## src/rtl/alu_issue_stage.sv

```systemverilog
// ---------------------------------------------------------------------------
// alu_issue_stage
//
// ID/EX issue register for the ALU. Decodes one MIPS-style instruction word
// together with its two register-file read values into ALU-ready operands,
// the 5-bit ALU opcode, the destination register and its write enable, then
// registers them toward execute behind a valid/ready handshake.
//
// Ports:
//   clk, rst_n        clock (rising edge), asynchronous active-low reset
//   in_valid/in_ready upstream handshake (in_ready = !out_valid || out_ready)
//   instr             instruction word
//   rs_val, rt_val    register-file values of instr[25:21] / instr[20:16]
//   flush             synchronous kill of the held and any incoming beat
//   out_valid/out_ready downstream handshake toward execute
//   ALUOp, in1, in2   ALU opcode and operands (in1 = shift amount for shifts)
//   wr_reg, wr_en     destination register index and write enable
//   illegal           beat carries an undecodable instruction
// ---------------------------------------------------------------------------
module alu_issue_stage #(
  parameter int DW = 32,
  parameter int RW = 5
) (
  input  logic          clk,
  input  logic          rst_n,
  input  logic          in_valid,
  output logic          in_ready,
  input  logic [31:0]   instr,
  input  logic [DW-1:0] rs_val,
  input  logic [DW-1:0] rt_val,
  input  logic          flush,
  output logic          out_valid,
  input  logic          out_ready,
  output logic [4:0]    ALUOp,
  output logic [DW-1:0] in1,
  output logic [DW-1:0] in2,
  output logic [RW-1:0] wr_reg,
  output logic          wr_en,
  output logic          illegal
);

  localparam logic [4:0] OP_ADD  = 5'b00000;
  localparam logic [4:0] OP_ZERO = 5'b00001;
  localparam logic [4:0] OP_SUB  = 5'b00010;
  localparam logic [4:0] OP_AND  = 5'b00011;
  localparam logic [4:0] OP_OR   = 5'b00100;
  localparam logic [4:0] OP_XOR  = 5'b00101;
  localparam logic [4:0] OP_NOR  = 5'b00110;
  localparam logic [4:0] OP_SLL  = 5'b00111;
  localparam logic [4:0] OP_SRL  = 5'b01000;
  localparam logic [4:0] OP_SRA  = 5'b01001;
  localparam logic [4:0] OP_SLTU = 5'b01010;
  localparam logic [4:0] OP_SLT  = 5'b01011;

  function automatic logic signed [DW-1:0] sext16(input logic [15:0] imm);
    return {{(DW-16){imm[15]}}, imm};
  endfunction

  function automatic logic [DW-1:0] zext16(input logic [15:0] imm);
    return {{(DW-16){1'b0}}, imm};
  endfunction

  function automatic logic [DW-1:0] zext5(input logic [4:0] amt);
    return {{(DW-5){1'b0}}, amt};
  endfunction

  // ---- p0: combinational decode of the incoming beat ----
  logic [5:0]           opcode_p0;
  logic [5:0]           funct_p0;
  logic [RW-1:0]        rt_idx_p0;
  logic [RW-1:0]        rd_idx_p0;
  logic [4:0]           shamt_p0;
  logic signed [DW-1:0] imm_s_p0;
  logic [DW-1:0]        imm_z_p0;
  logic                 accept_p0;

  logic [4:0]           aluop_p0;
  logic [DW-1:0]        in1_p0;
  logic [DW-1:0]        in2_p0;
  logic [RW-1:0]        dest_p0;
  logic                 has_dest_p0;
  logic                 legal_p0;
  logic [RW-1:0]        wr_reg_p0;
  logic                 wr_en_p0;

  // Source register index is not needed: its value arrives on rs_val.
  logic unused_rs_idx;
  assign unused_rs_idx = ^instr[25:21];

  assign opcode_p0 = instr[31:26];
  assign funct_p0  = instr[5:0];
  assign rt_idx_p0 = instr[20:16];
  assign rd_idx_p0 = instr[15:11];
  assign shamt_p0  = instr[10:6];
  assign imm_s_p0  = sext16(instr[15:0]);
  assign imm_z_p0  = zext16(instr[15:0]);

  assign in_ready  = !out_valid || out_ready;
  assign accept_p0 = in_valid && in_ready;

  always_comb begin
    aluop_p0    = OP_ZERO;
    in1_p0      = '0;
    in2_p0      = '0;
    dest_p0     = '0;
    has_dest_p0 = 1'b0;
    legal_p0    = 1'b1;
    case (opcode_p0)
      6'b000000: begin
        in1_p0      = rs_val;
        in2_p0      = rt_val;
        dest_p0     = rd_idx_p0;
        has_dest_p0 = 1'b1;
        case (funct_p0)
          6'b100000, 6'b100001: aluop_p0 = OP_ADD;
          6'b100010, 6'b100011: aluop_p0 = OP_SUB;
          6'b100100: aluop_p0 = OP_AND;
          6'b100101: aluop_p0 = OP_OR;
          6'b100110: aluop_p0 = OP_XOR;
          6'b100111: aluop_p0 = OP_NOR;
          6'b101010: aluop_p0 = OP_SLT;
          6'b101011: aluop_p0 = OP_SLTU;
          6'b000000: begin aluop_p0 = OP_SLL; in1_p0 = zext5(shamt_p0); end
          6'b000010: begin aluop_p0 = OP_SRL; in1_p0 = zext5(shamt_p0); end
          6'b000011: begin aluop_p0 = OP_SRA; in1_p0 = zext5(shamt_p0); end
          6'b000100: begin aluop_p0 = OP_SLL; in1_p0 = zext5(rs_val[4:0]); end
          6'b000110: begin aluop_p0 = OP_SRL; in1_p0 = zext5(rs_val[4:0]); end
          6'b000111: begin aluop_p0 = OP_SRA; in1_p0 = zext5(rs_val[4:0]); end
          default:   legal_p0 = 1'b0;
        endcase
      end
      6'b001000, 6'b001001, 6'b001010, 6'b001011,
      6'b001100, 6'b001101, 6'b001110: begin
        in1_p0      = rs_val;
        dest_p0     = rt_idx_p0;
        has_dest_p0 = 1'b1;
        // Arithmetic/compare immediates sign-extend; logical ones zero-extend.
        in2_p0      = opcode_p0[2] ? imm_z_p0 : imm_s_p0;
        case (opcode_p0)
          6'b001010: aluop_p0 = OP_SLT;
          6'b001011: aluop_p0 = OP_SLTU;
          6'b001100: aluop_p0 = OP_AND;
          6'b001101: aluop_p0 = OP_OR;
          6'b001110: aluop_p0 = OP_XOR;
          default:   aluop_p0 = OP_ADD;
        endcase
      end
      6'b001111: begin
        // lui is carried out by the ALU as imm << 16.
        aluop_p0    = OP_SLL;
        in1_p0      = DW'(16);
        in2_p0      = imm_z_p0;
        dest_p0     = rt_idx_p0;
        has_dest_p0 = 1'b1;
      end
      6'b100011: begin
        aluop_p0    = OP_ADD;
        in1_p0      = rs_val;
        in2_p0      = imm_s_p0;
        dest_p0     = rt_idx_p0;
        has_dest_p0 = 1'b1;
      end
      6'b101011: begin
        aluop_p0 = OP_ADD;
        in1_p0   = rs_val;
        in2_p0   = imm_s_p0;
      end
      6'b000100, 6'b000101: begin
        aluop_p0 = OP_SUB;
        in1_p0   = rs_val;
        in2_p0   = rt_val;
      end
      default: legal_p0 = 1'b0;
    endcase
    if (!legal_p0) begin
      aluop_p0    = OP_ZERO;
      in1_p0      = '0;
      in2_p0      = '0;
      dest_p0     = '0;
      has_dest_p0 = 1'b0;
    end
  end

  // Writes to register 0 are dropped at issue so execute never sees them.
  assign wr_reg_p0 = has_dest_p0 ? dest_p0 : '0;
  assign wr_en_p0  = has_dest_p0 && (dest_p0 != '0);

  // ---- p1: issue register toward execute ----
  always_ff @(posedge clk or negedge rst_n) begin
    if (!rst_n) begin
      out_valid <= 1'b0;
      ALUOp     <= OP_ZERO;
      in1       <= '0;
      in2       <= '0;
      wr_reg    <= '0;
      wr_en     <= 1'b0;
      illegal   <= 1'b0;
    end else begin
      if (flush)          out_valid <= 1'b0;
      else if (accept_p0) out_valid <= 1'b1;
      else if (out_ready) out_valid <= 1'b0;
      // Data only moves on a surviving accept, so a held beat stays stable.
      if (accept_p0 && !flush) begin
        ALUOp   <= aluop_p0;
        in1     <= in1_p0;
        in2     <= in2_p0;
        wr_reg  <= wr_reg_p0;
        wr_en   <= wr_en_p0;
        illegal <= !legal_p0;
      end
    end
  end

endmodule
```

## config.mk

```make
export PLATFORM = ihp-sg13g2
export DESIGN_NAME = alu_issue_stage
export DESIGN_NICKNAME = d
export VERILOG_FILES = /design/src/rtl/alu_issue_stage.sv
export SDC_FILE = /design/constraint.sdc
export NUM_CORES = 1
export LEC_CHECK = 0
export ABC_AREA = 1
export BUFFER_PORTS_ARGS = -buffer_cell sg13g2_buf_2
export CAP_MARGIN = 20
export CORE_UTILIZATION = 35
export CTS_CLUSTER_SIZE = 7
export DETAILED_ROUTE_END_ITERATION = 12
export RECOVER_POWER = 100
export SKIP_CTS_REPAIR_TIMING = 1
export SYNTH_ARGS = -nofsm -noshare
export SYNTH_HDL_FRONTEND = slang
export SYNTH_SLANG_ARGS = --single-unit
```

## constraint.sdc

```tcl
create_clock -name clk -period 1.06 [get_ports clk]
set_input_delay 0.212 -clock clk [delete_from_list [all_inputs] [get_ports clk]]
set_output_delay 0.212 -clock clk [all_outputs]
set_load 0.05 [all_outputs]
```

==> metrics.md, run 1 <==
| Metric | Value |
|---|---|
| Number of fillers in the final layout | around 1.1k |
| Maximum clock path buffer count | 2 |
| WHS Endpoint | out_valid |
| Highest signal layer in the routed design | Metal4 |
| Syn Area/Cell | approximately 15 µm² |
| Sequential share of the synthesized area | 0.550 |
| Area of the multi-input gates | around 2700 µm² |
| Critical Path Fanout Max | 8 |
| Reg-to-Reg End | in1[3] |
| Worst Path Required | ~1.2 ns |
| CTS clock-pin slew for the worst setup and hold paths | approximately 0.030 ns |
| Shortest period the worst path allows | around 1 ns |
| First-pass iteration count of the detailed router | 4 |
| Most common library cell in the layout ignoring fill and taps | nand2_1 |
| Pins Over Slew Limit | 0 |
| Setup TNS | 0 ns |
| Setup repair after global routing missed its margin | true |
| Post-synthesis sequential element count | 76 |
| Reported leakage power | between 600 and 700 nW |
| Area enclosed by the die boundary | a little over 30000 µm² |
| Reg2reg path depth | 7 |
| WL final | 18000 µm |
| Outcome | finished, violations left |
| DRT iter0 DRCs | 163 |
| TritonCTS Buffers | 17 |
| Reg-to-reg startpoint | out_valid |
| Net count after synthesis | around 540 |
| Startpoint type of the worst setup path | input pin |
| N_taps | 0 |
| Total chip power | 8.39 mW |
| Max-slew headroom at the worst pin | 0.896 |
| Cell Pwr Density | 842 nW/µm² |
| Failing checks | fanout limit |
| Via count of the first global-routing pass | between 4k and 5k |
| Sinks on the clock net | 76 |
| Y dimension of the die | between 150 and 200 µm |
| Worst hold slack across all endpoints | ~0.035 ns |
| Cell type with the highest aggregate area in the netlist | dfrbpq_1 |
| Kind of critical path | input pin to register |
| Post-detailed-route count of antenna-violating nets | 0 |
| Post-route insts no fill | 731 |
| Maximum clock frequency | roughly 1000 MHz |
| Top FF cell, synth | dfrbpq_1 |
| Gate count of the mapped netlist | between 400 and 500 |
| Yosys Warn Count | 1 |
| Number of max-cap violations | 0 |
| Commonest cells after routing, fill and taps aside | 145 x nand2_1, 138 x buf_2, 133 x buf_1 |
| Final Hold Fails | 0 |
| Number of rows created at floorplan | 36 |
| Nature of the critical path endpoint | register |
| Dpl cells | approximately 700 |
| I/O pin count | between 150 and 200 |
| Final critical-path setup slack | around 0.059 ns |
| Std-Cell Core Area | around 19000 µm² |
| Hold Path Cell Cnt | 2 |
| Detailed-routing wirelength on Metal2 | between 9000 and 10000 µm |
| TritonCTS clock tree | built |
| Final-report setup violation count | 0 |
| Global route total overflow | 0 |
| Antenna diode count | 0 |
| Share of post-route cells with drive strength above 1 | 0.267 |
| Amount of wire on Metal4 after detailed routing | between 150 and 200 µm |
| Final HPWL DP | around 15000 µm |
| Horizontal die dimension | 174 µm |
| Clock latency at the later pin of the worst-skew pair | about 0.3 ns |
| Maximum number of pins on one net before global-route repair | 17 |
| CP arrival | around 1.2 ns |
| Period utilisation layout | 0.945 |
| # port buffers | 172 |
| Type of the tightest min-delay check | input pin to register |
| Worst reg2reg setup slack | ~0.09 ns |
| Post-synthesis instance area | 6770 µm² |
| Aggregate global-route resource usage | 0.0799 |
| Dpl ws | -0.242 ns |
| Cell at the root of the clock tree | buf_8 |
| Post-synthesis to final-layout area growth | 47.4% |
| Portion of synthesized cell area occupied by the leading cell type | 0.550 |
| DRC violations left | 0 |
| Number of distinct standard cells referenced by the synthesized netlist | 25 |
| Initial cell density of the core | 0.358 |
| Area used by sequential logic in the layout | 3720 µm² |
| Vias per inst | slightly above 5 |
| Max-fanout violation count | 1 |
| Average wire per standard cell | roughly 25 µm |
| Leading cell types by total area after synthesis | dfrbpq_1 55%, nand2_1 16%, o21ai_1 5.2% |
| Overall via count from detail_route | between 3k and 4k |
| Worst-case clock skew | roughly 0.014 ns |
| First-pass GRT wire length | roughly 27000 µm |
| Number of nets in the final layout | just over 800 |
| Actual transition at the worst max-transition pin | approximately 0.26 ns |
| Routability congestion estimate from global placement | around 0.58 |
| Routed wire length on Metal3 | just over 8000 µm |
| Antenna violations before repair | 0 |
| H-tree level count | 4 |
| VDD IR max | approximately 16000 µV |
| Startpoint of the most critical hold path | flush |
[worst max path at each step]
stage,from,end,slack [ns],cells after the start
finish,instr[27],in1[12],0.06,10
global placement,instr[4],in1[16],-0.20,14
floorplan,out_valid,in1[12],-0.17,10
detailed placement,instr[27],in1[24],-0.24,10
CTS,out_valid,in_ready,0.04,3
global route,out_valid,in1[19],-0.005,9
[critical path: stages]
cell	delay, ns
buf_2	0.07
nor2_2	0.07
nand3_1	0.17
buf_4	0.14
o21ai_1	0.09
nor2b_2	0.14
buf_8	0.10
buf_2	0.09
nand2_1	0.05
nand2_1	0.04
[per-stage QoR]
stage / cell area, µm² / util
final: 9970 / 0.528
after CTS: 10100 / 0.532
after floorplan: 6890 / -
after global routing: 9970 / 0.528
after global placement: 9200 / 0.487
after detailed placement: 9200 / 0.487
[routing by layer]
layer   up-vias  track usage
Metal5        -            0
Metal4        0            0
Metal3       30        0.130
Metal2     1627        0.198
Metal1     2069            -
[report_power, final]
| group | internal [mW] | total (mW) | switching, mW |
|---|---|---|---|
| sequential | 4.06 | 4.11 | 0.0489 |
| clock | 2.38 | 3.39 | 1.01 |
| combinational | 0.326 | 0.888 | 0.562 |
| total | 6.77 | 8.39 | 1.62 |
[cell type report]
type	count	share of cell area
flip-flops and latches	76	0.374
multi-input cells	312	0.267
repair buffers	280	0.256
clock buffers	28	0.0832
inverters	30	0.0171
clock inverters	4	0.00218
tie cells	1	0.000728
[cells by family after synthesis]
logic type	count (synthesis)	share of synthesized area
simple gates	213	0.246
other cells	1	0.00107
flops	76	0.550
xor+xnor	1	0.00215
compound gates	94	0.131
mux	4	0.0107
buf+inv	54	0.0587
[cells in the mapped netlist (all sizes together), types with 2 or more instances]
cell type,count
nand3,10
nor2b,15
mux2,4
a22oi,19
nor4,2
buf,24
nand2,152
inv,30
nor2,26
o21ai,39
nand2b,2
dfrbpq,76
nor3,4
a21oi,36
Note: power is estimated with default switching activity, not from simulation.
==> run 2, diff against run 1 <==
- ABC_AREA: 1 -> unset
==> run 2 against run 1 <==
Against the previous run:
- the run ends with fanout limit, setup timing unresolved
- non-clock buffer count rose by 33
- fmax is 12% lower
- routed wire length rose by 16%
- final cell count grew 3.6%
- register-to-register slack worse by 0.17 ns
- combinational power grew 6.5%
- sequential power fell by 1%
- count of clock-buffer cells in the layout did not move
- sequential cell count did not move
- largest cell class unchanged
- largest power group unchanged
==> metrics.md, run 2 <==
| Metric | Value |
|---|---|
| # port buffers | 172 (unchanged) |
| Gate count of the mapped netlist | 456 (was 443) |
| WL final | 20900 µm (was 18000 µm) |
| Setup repair after global routing missed its margin | true (unchanged) |
| Portion of netlist area occupied by mux cells | 0.00734 (was 0.0107) |
| Critical path, cell by cell | nor2b_2 -> nor2_2 -> nand4_1 -> buf_4 -> buf_16 -> buf_16 -> a221oi_1 -> a21o_1 (was buf_2 -> nor2_2 -> nand3_1 -> buf_4 -> o21ai_1 -> nor2b_2 -> buf_8 -> buf_2 -> nand2_1 -> nand2_1) |
| Area enclosed by the die boundary | 32600 µm² (was 30300 µm²) |
| DRC violations left | 0 (unchanged) |
| Startpoint type of the worst setup path | register (was input pin) |
| Post-synthesis instance area | 7420 µm² (was 6770 µm²) |
| Top-count cell post-synth | dfrbpq_1 (was nand2_1) |
| Pins Over Slew Limit | 0 (unchanged) |
| Cell repeated most along the worst path | buf_16 |
| Metal4 global-route usage | 0 (unchanged) |
| Maximum clock path buffer count | 2 (unchanged) |
| Metal3 GRT Util | 0.120 (was 0.130) |
| Critical Path Fanout Max | 8 (unchanged) |
| Overall via count from detail_route | 4315 (was 3726) |
| Syn Area/Cell | 16.3 µm² (was 15.3 µm²) |
| Horizontal die dimension | 181 µm (was 174 µm) |
| VDD IR max | 16500 µV (was 16000 µV) |
| Routing layer with the top usage in global route | Metal2 (unchanged) |
| Number of fillers in the final layout | 1198 (was 1127) |
| Area used by sequential logic in the layout | 3720 µm² (unchanged) |
| Via count of the first global-routing pass | 4440 (was 4011) |
| Simple-gate share of the synthesized area | 0.144 (was 0.246) |
| Sinks on the clock net | 76 (unchanged) |
| Yosys Warn Count | 1 (unchanged) |
| Amount of wire on Metal4 after detailed routing | 393 µm (was 190 µm) |
| Max-fanout violation count | 1 (unchanged) |
| Worst Path Required | 1.24 ns (about the same) |
| Post-route core utilization | 0.536 (was 0.528) |
| Routed wire length on Metal3 | 8450 µm (was 8180 µm) |
| Std-Cell Core Area | 20800 µm² (was 18900 µm²) |
| Setup TNS | -2.49 ns (was 0 ns) |
| Clock latency at the later pin of the worst-skew pair | 0.30 ns (about the same) |
| Worst reg2reg setup slack | -0.08 ns (was 0.09 ns) |
| Number of distinct standard cells referenced by the synthesized netlist | 29 (was 25) |
| Synthesized-area fraction occupied by ao, oa, aoi and oai cells | 0.256 (was 0.131) |
| DRT iter0 DRCs | 226 (was 163) |
| Detailed-routing wirelength on Metal2 | 12000 µm (was 9640 µm) |
| Most common library cell in the layout ignoring fill and taps | buf_2 (was nand2_1) |
| CTS clock-pin slew for the worst setup and hold paths | 0.03 ns (about the same) |
| Aggregate global-route resource usage | 0.0838 (was 0.0799) |
| First-pass iteration count of the detailed router | 4 (unchanged) |
| Dpl cells | 715 (was 698) |
| Commonest cells after routing, fill and taps aside | 191 x buf_2, 92 x buf_1, 75 x dfrbpq_1 (was 145 x nand2_1, 138 x buf_2, 133 x buf_1) |
| Shortest period the worst path allows | 1.14 ns (was 1.00 ns) |
| I/O pin count | 179 (unchanged) |
| Post-synthesis to final-layout area growth | 50.5% (was 47.4%) |
| Initial cell density of the core | 0.356 (was 0.358) |
| Maximum clock frequency | 874 MHz (was 999 MHz) |
| N_taps | 0 (unchanged) |
| Number of max-cap violations | 0 (unchanged) |
| Antenna violations before repair | 0 (unchanged) |
| Post-synthesis sequential element count | 76 (unchanged) |
| Cell Pwr Density | 755 nW/µm² (was 842 nW/µm²) |
| Number of rows created at floorplan | 38 (was 36) |
| Cell with the largest stage delay on the worst path | dfrbpq_2 (was nand3_1) |
| CP top delay family | buffers and inverters (was simple AND/OR/NAND/NOR gates) |
| Sequential share of the synthesized area | 0.502 (was 0.550) |
| Outcome | finished, violations left (unchanged) |
| Kind of critical path | register to register (was input pin to register) |
| Number of nets in the final layout | 845 (was 819) |
| Type of the tightest min-delay check | input pin to register (unchanged) |
| Area of the multi-input gates | 3080 µm² (was 2660 µm²) |
| Reported leakage power | 688 nW (was 620 nW) |
| Antenna diode count | 0 (unchanged) |
| Failing checks | fanout limit, setup timing (was fanout limit) |
| Critical path buffers and inverters | 3 (was 4) |
| Average wire per standard cell | 27.6 µm (was 24.6 µm) |
| Peak per-stage delay on the critical path | 0.18 ns (was 0.17 ns) |
| Period utilisation layout | 1.08 (was 0.945) |
| Post-route insts no fill | 757 (was 731) |
| Routability congestion estimate from global placement | 0.561 (was 0.577) |
| Final HPWL DP | 16800 µm (was 14900 µm) |
| Leading cell types by total area after synthesis | dfrbpq_1 50%, a21o_1 8.9%, nand2_1 6.6% (was dfrbpq_1 55%, nand2_1 16%, o21ai_1 5.2%) |
| Global route total overflow | 0 (unchanged) |
| Nature of the critical path endpoint | register (unchanged) |
| Net count after synthesis | 557 (was 544) |
| XOR/XNOR Fraction of Synth Area | 0 (was 0.00215) |
| Main combinational cell family by area after synthesis | compound AO/OA/AOI/OAI gates (was simple AND/OR/NAND/NOR gates) |
| TritonCTS Buffers | 17 (unchanged) |
| CP arrival | 1.32 ns (was 1.18 ns) |
| Final critical-path setup slack | -0.0843 ns (was 0.0586 ns) |
| Vias per inst | 5.70 (was 5.10) |
| First-pass GRT wire length | 31200 µm (was 27300 µm) |
| Leading post-synthesis cells by instance count | 76 x dfrbpq_1, 67 x nand2_1, 52 x a21o_1, 51 x o21ai_1, 39 x inv_1 (was 147 x nand2_1, 76 x dfrbpq_1, 39 x o21ai_1, 36 x a21oi_1, 29 x inv_1) |
| Worst-case clock skew | 0.00398 ns (was 0.0143 ns) |
| Actual transition at the worst max-transition pin | 0.249 ns (was 0.262 ns) |
| Final-report setup violation count | 60 (was 0) |
| Maximum number of pins on one net before global-route repair | 17 (unchanged) |
| Share of post-route cells with drive strength above 1 | 0.354 (was 0.267) |
| H-tree level count | 4 (unchanged) |
| Y dimension of the die | 181 µm (was 174 µm) |
| Final Hold Fails | 0 (unchanged) |
| Cell at the root of the clock tree | buf_8 (unchanged) |
| Portion of synthesized cell area occupied by the leading cell type | 0.502 (was 0.550) |
| Grt Metal2 use | 0.228 (was 0.198) |
| Cell type with the highest aggregate area in the netlist | dfrbpq_1 (unchanged) |
| Post-detailed-route count of antenna-violating nets | 0 (unchanged) |
| Max-slew headroom at the worst pin | 0.901 (was 0.896) |
| TritonCTS clock tree | built (unchanged) |
| Top FF cell, synth | dfrbpq_1 (unchanged) |
run 2: cell types whose count changed in the layout (fill, tap and decap cells not counted), moves of 11 or more:
cell / change
a21oi_1: -11
a21o_1: +52
a221oi_1: +30
nand2_1: -81
nor2_1: -15
o21ai_1: +12
buf_1: -41
buf_2: +53
run 2: worst paths after layout:
check                               start        end  cells past startpoint
worst max-delay path            out_valid    in1[27]                      8
worst min-delay path                flush  out_valid                      3
worst max register to register  out_valid    in1[27]                      8
worst min register to register    in2[24]    in2[24]                      2
max in group asynchronous           rst_n     in1[3]                      3
min in group asynchronous           rst_n    in2[11]                      1
run 2: logic make-up (layout without fill, tap and decap cells):
family,after synthesis,after routing
buffers and inverters,83,384
other,1,1
multiplexers,3,3
AO/OA/AOI/OAI,168,168
flip-flops,76,76
AND/OR/NAND/NOR,125,125
run 2: cell type report:
class / instances / share of cell area
clock buffers: 28 / 0.0743
repair buffers: 313 / 0.294
flip-flops and latches: 76 / 0.334
tie cells: 1 / 0.000650
clock inverters: 4 / 0.00195
multi-input cells: 296 / 0.276
inverters: 39 / 0.0202
run 2: through the flow:
stage / power, mW / worst slack, ns / area (µm²) / hold slack (ns)
floorplan: 4.57 / -0.349 / 7590 / 0.265
global placement: 4.98 / -0.371 / 9930 / 0.273
detailed placement: 4.99 / -0.392 / 9930 / 0.276
CTS: 8.42 / -0.163 / 10800 / 0.0809
global route: 8.68 / -0.123 / 11200 / 0.0847
finish: 8.43 / -0.0843 / 11200 / 0.0927
run 2: tightest hold or removal path, cell delays in order:
cell	delay [ns]
buf_2	0.05
buf_1	0.06
a21oi_1	0.03
run 2: metal layers:
layer | vias up | part of all wire
Metal1 | 2246 | -
Metal2 | 1986 | 0.58
Metal3 | 83 | 0.40
Metal4 | 0 | 0.019
Metal5 | - | 0
run 2: where the power goes:
part           internal, mW  total, mW  switching, mW
sequential             4.03       4.07         0.0373
combinational         0.395      0.946          0.550
clock                  2.38       3.41           1.03
total                  6.81       8.43           1.62
==> run 3, diff against run 2 <==
- SETUP_SLACK_MARGIN: unset -> 0.15
==> run 3 against run 2 <==
Against the previous run:
- the run still ends with fanout limit, setup timing unresolved
- largest cell class unchanged
- setup slack lost 0.093 ns
- count of clock-buffer cells in the layout is the same
- total power grew 0.52%
- register-to-register slack lost 0.09 ns
- final cell count shrank 0.13%
- final area grew 2.9%
- utilization grew 1.6 points
- non-clock buffer count shrank 1
- critical path depth is the same
==> metrics.md, run 3 (synthesis results as in run 2) <==
| Metric | Value |
|---|---|
| Worst-case clock skew | 0.0259 ns (was 0.00398 ns) |
| Initial cell density of the core | 0.356 (unchanged) |
| Startpoint of the most critical setup path | out_valid (unchanged) |
| Post-synthesis to final-layout area growth | 54.9% (was 50.5%) |
| Final HPWL DP | 16400 µm (was 16800 µm) |
| TritonCTS Buffers | 17 (unchanged) |
| First-pass GRT wire length | 30600 µm (was 31200 µm) |
| Std-Cell Core Area | 20800 µm² (unchanged) |
| DRT iter0 DRCs | 228 (was 226) |
| Routed wire length on Metal3 | 8180 µm (was 8450 µm) |
| Cell Int Power | 6.85 mW (was 6.81 mW) |
| Setup repair after global routing missed its margin | true (unchanged) |
| Detailed-routing wirelength on Metal2 | 11700 µm (was 12000 µm) |
| Max-slew headroom at the worst pin | 0.900 (was 0.901) |
| Nature of the critical path endpoint | register (unchanged) |
| Reported leakage power | 674 nW (was 688 nW) |
| Clock Power Share | 0.403 (was 0.405) |
| Cell at the root of the clock tree | buf_8 (unchanged) |
| Worst hold slack across all endpoints | 0.0946 ns (was 0.0927 ns) |
| H-tree level count | 4 (unchanged) |
| Pins Over Slew Limit | 0 (unchanged) |
| CTS clock-pin slew for the worst setup and hold paths | 0.03 ns (about the same) |
| Maximum number of pins on one net before global-route repair | 17 (unchanged) |
| Clock latency at the later pin of the worst-skew pair | 0.31 ns (was 0.30 ns) |
| Final-report setup violation count | 66 (was 60) |
| Number of nets in the final layout | 844 (was 845) |
| Worst Path Required | 1.25 ns (was 1.24 ns) |
| Sinks on the clock net | 76 (unchanged) |
| Cell Pwr Density | 737 nW/µm² (was 755 nW/µm²) |
| Vias per inst | 5.71 (was 5.70) |
| Type of the tightest min-delay check | input pin to register (unchanged) |
| Kind of critical path | register to register (unchanged) |
| Net Sw Power | 1.61 mW (was 1.62 mW) |
| Aggregate global-route resource usage | 0.0824 (was 0.0838) |
| Period utilisation layout | 1.17 (was 1.08) |
| Global route total overflow | 0 (unchanged) |
| DRC violations left | 0 (unchanged) |
| Via count of the first global-routing pass | 4463 (was 4440) |
| WL final | 20600 µm (was 20900 µm) |
| Startpoint of the most critical hold path | flush (unchanged) |
| Number of fillers in the final layout | 1196 (was 1198) |
| Share of power burned in combinational logic | 0.116 (was 0.112) |
| Post-detailed-route count of antenna-violating nets | 0 (unchanged) |
| Setup TNS | -5.91 ns (was -2.49 ns) |
| Post-route cell area | 11500 µm² (was 11200 µm²) |
| I/O pin count | 179 (unchanged) |
| Share of total power consumed by net switching | 0.191 (was 0.192) |
| Y dimension of the die | 181 µm (unchanged) |
| Overall via count from detail_route | 4318 (was 4315) |
| Failing checks | fanout limit, setup timing (unchanged) |
| Critical Path Fanout Max | 8 (unchanged) |
| Placement Cell Area | 9780 µm² (was 9930 µm²) |
| Horizontal die dimension | 181 µm (unchanged) |
| Max-fanout violation count | 1 (unchanged) |
| Final critical-path setup slack | -0.178 ns (was -0.0843 ns) |
| CP arrival | 1.43 ns (was 1.32 ns) |
| N_taps | 0 (unchanged) |
| TritonCTS clock tree | built (unchanged) |
| Startpoint type of the worst setup path | register (unchanged) |
| Commonest cells after routing, fill and taps aside | 156 x buf_2, 93 x buf_1, 69 x dfrbpq_1 (was 191 x buf_2, 92 x buf_1, 75 x dfrbpq_1) |
| Antenna violations before repair | 0 (unchanged) |
| Final Hold Fails | 0 (unchanged) |
| Reg-to-reg startpoint | out_valid (unchanged) |
| Area enclosed by the die boundary | 32600 µm² (unchanged) |
| Share of post-route cells with drive strength above 1 | 0.368 (was 0.354) |
| Outcome | finished, violations left (unchanged) |
| Amount of wire on Metal4 after detailed routing | 733 µm (was 393 µm) |
| Most common library cell in the layout ignoring fill and taps | buf_2 (unchanged) |
| Actual transition at the worst max-transition pin | 0.250 ns (was 0.249 ns) |
| # port buffers | 172 (unchanged) |
| Sequential fraction of design power | 0.481 (was 0.483) |
| Number of max-cap violations | 0 (unchanged) |
| Number of rows created at floorplan | 38 (unchanged) |
| Antenna diode count | 0 (unchanged) |
| Maximum clock frequency | 808 MHz (was 874 MHz) |
| Shortest period the worst path allows | 1.24 ns (was 1.14 ns) |
| Average wire per standard cell | 27.3 µm (was 27.6 µm) |
| Routability congestion estimate from global placement | 0.532 (was 0.561) |
| VDD IR max | 12100 µV (was 16500 µV) |
| Maximum clock path buffer count | 2 (unchanged) |
| First-pass iteration count of the detailed router | 4 (unchanged) |
[run 3: routing by layer]
layer	global-route usage	part of all wire
Metal5	0	0
Metal4	0.00178	0.036
Metal3	0.120	0.40
Metal2	0.220	0.57
[run 3: worst max-delay path, stage by stage (launching register included)]
cell      delay (ns)
dfrbpq_2        0.18
nor2b_2         0.09
buf_1           0.08
nor2_2          0.07
nand4_1         0.11
buf_4           0.13
buf_1           0.15
a221oi_1        0.20
a21o_1          0.11
[run 3: through the flow]
| step | util | power [mW] | cells | setup slack, ns |
|---|---|---|---|---|
| floorplan | - | 4.59 | 456 | -0.349 |
| global placement | 0.470 | 4.96 | 711 | -0.308 |
| detailed placement | 0.470 | 4.97 | 711 | -0.335 |
| CTS | 0.510 | 8.41 | 743 | -0.162 |
| global route | 0.552 | 8.75 | 756 | -0.261 |
| finish | 0.552 | 8.47 | 756 | -0.178 |
[run 3: area by class of cell]
class / instances / area, µm² / share of cell area
Timing Repair Buffer: 312 / 3570 / 0.311
Tie cell: 1 / 7.26 / 0.000632
Clock inverter: 4 / 21.8 / 0.00190
Multi-Input combinational cell: 296 / 3110 / 0.270
Clock buffer: 28 / 829 / 0.0722
Inverter: 39 / 218 / 0.0190
Sequential cell: 76 / 3740 / 0.325
[run 3: power groups by stage]
stage	registers (mW)	logic [mW]	clock network (mW)
floorplan	4.27	0.319	0
global placement	4.10	0.861	0
detailed placement	4.10	0.871	0
CTS	4.07	0.874	3.47
global route	4.08	1.05	3.62
finish	4.08	0.980	3.42
[run 3: worst paths after layout]
path                                  end  cells past startpoint  slack, ns
worst min register to register    in2[16]                      2       0.28
worst max register to register    in1[12]                      8      -0.18
min in group asynchronous          in1[7]                      1       0.25
worst max-delay path              in1[12]                      8      -0.18
max in group asynchronous          in2[3]                      3       0.26
worst min-delay path            out_valid                      3       0.09
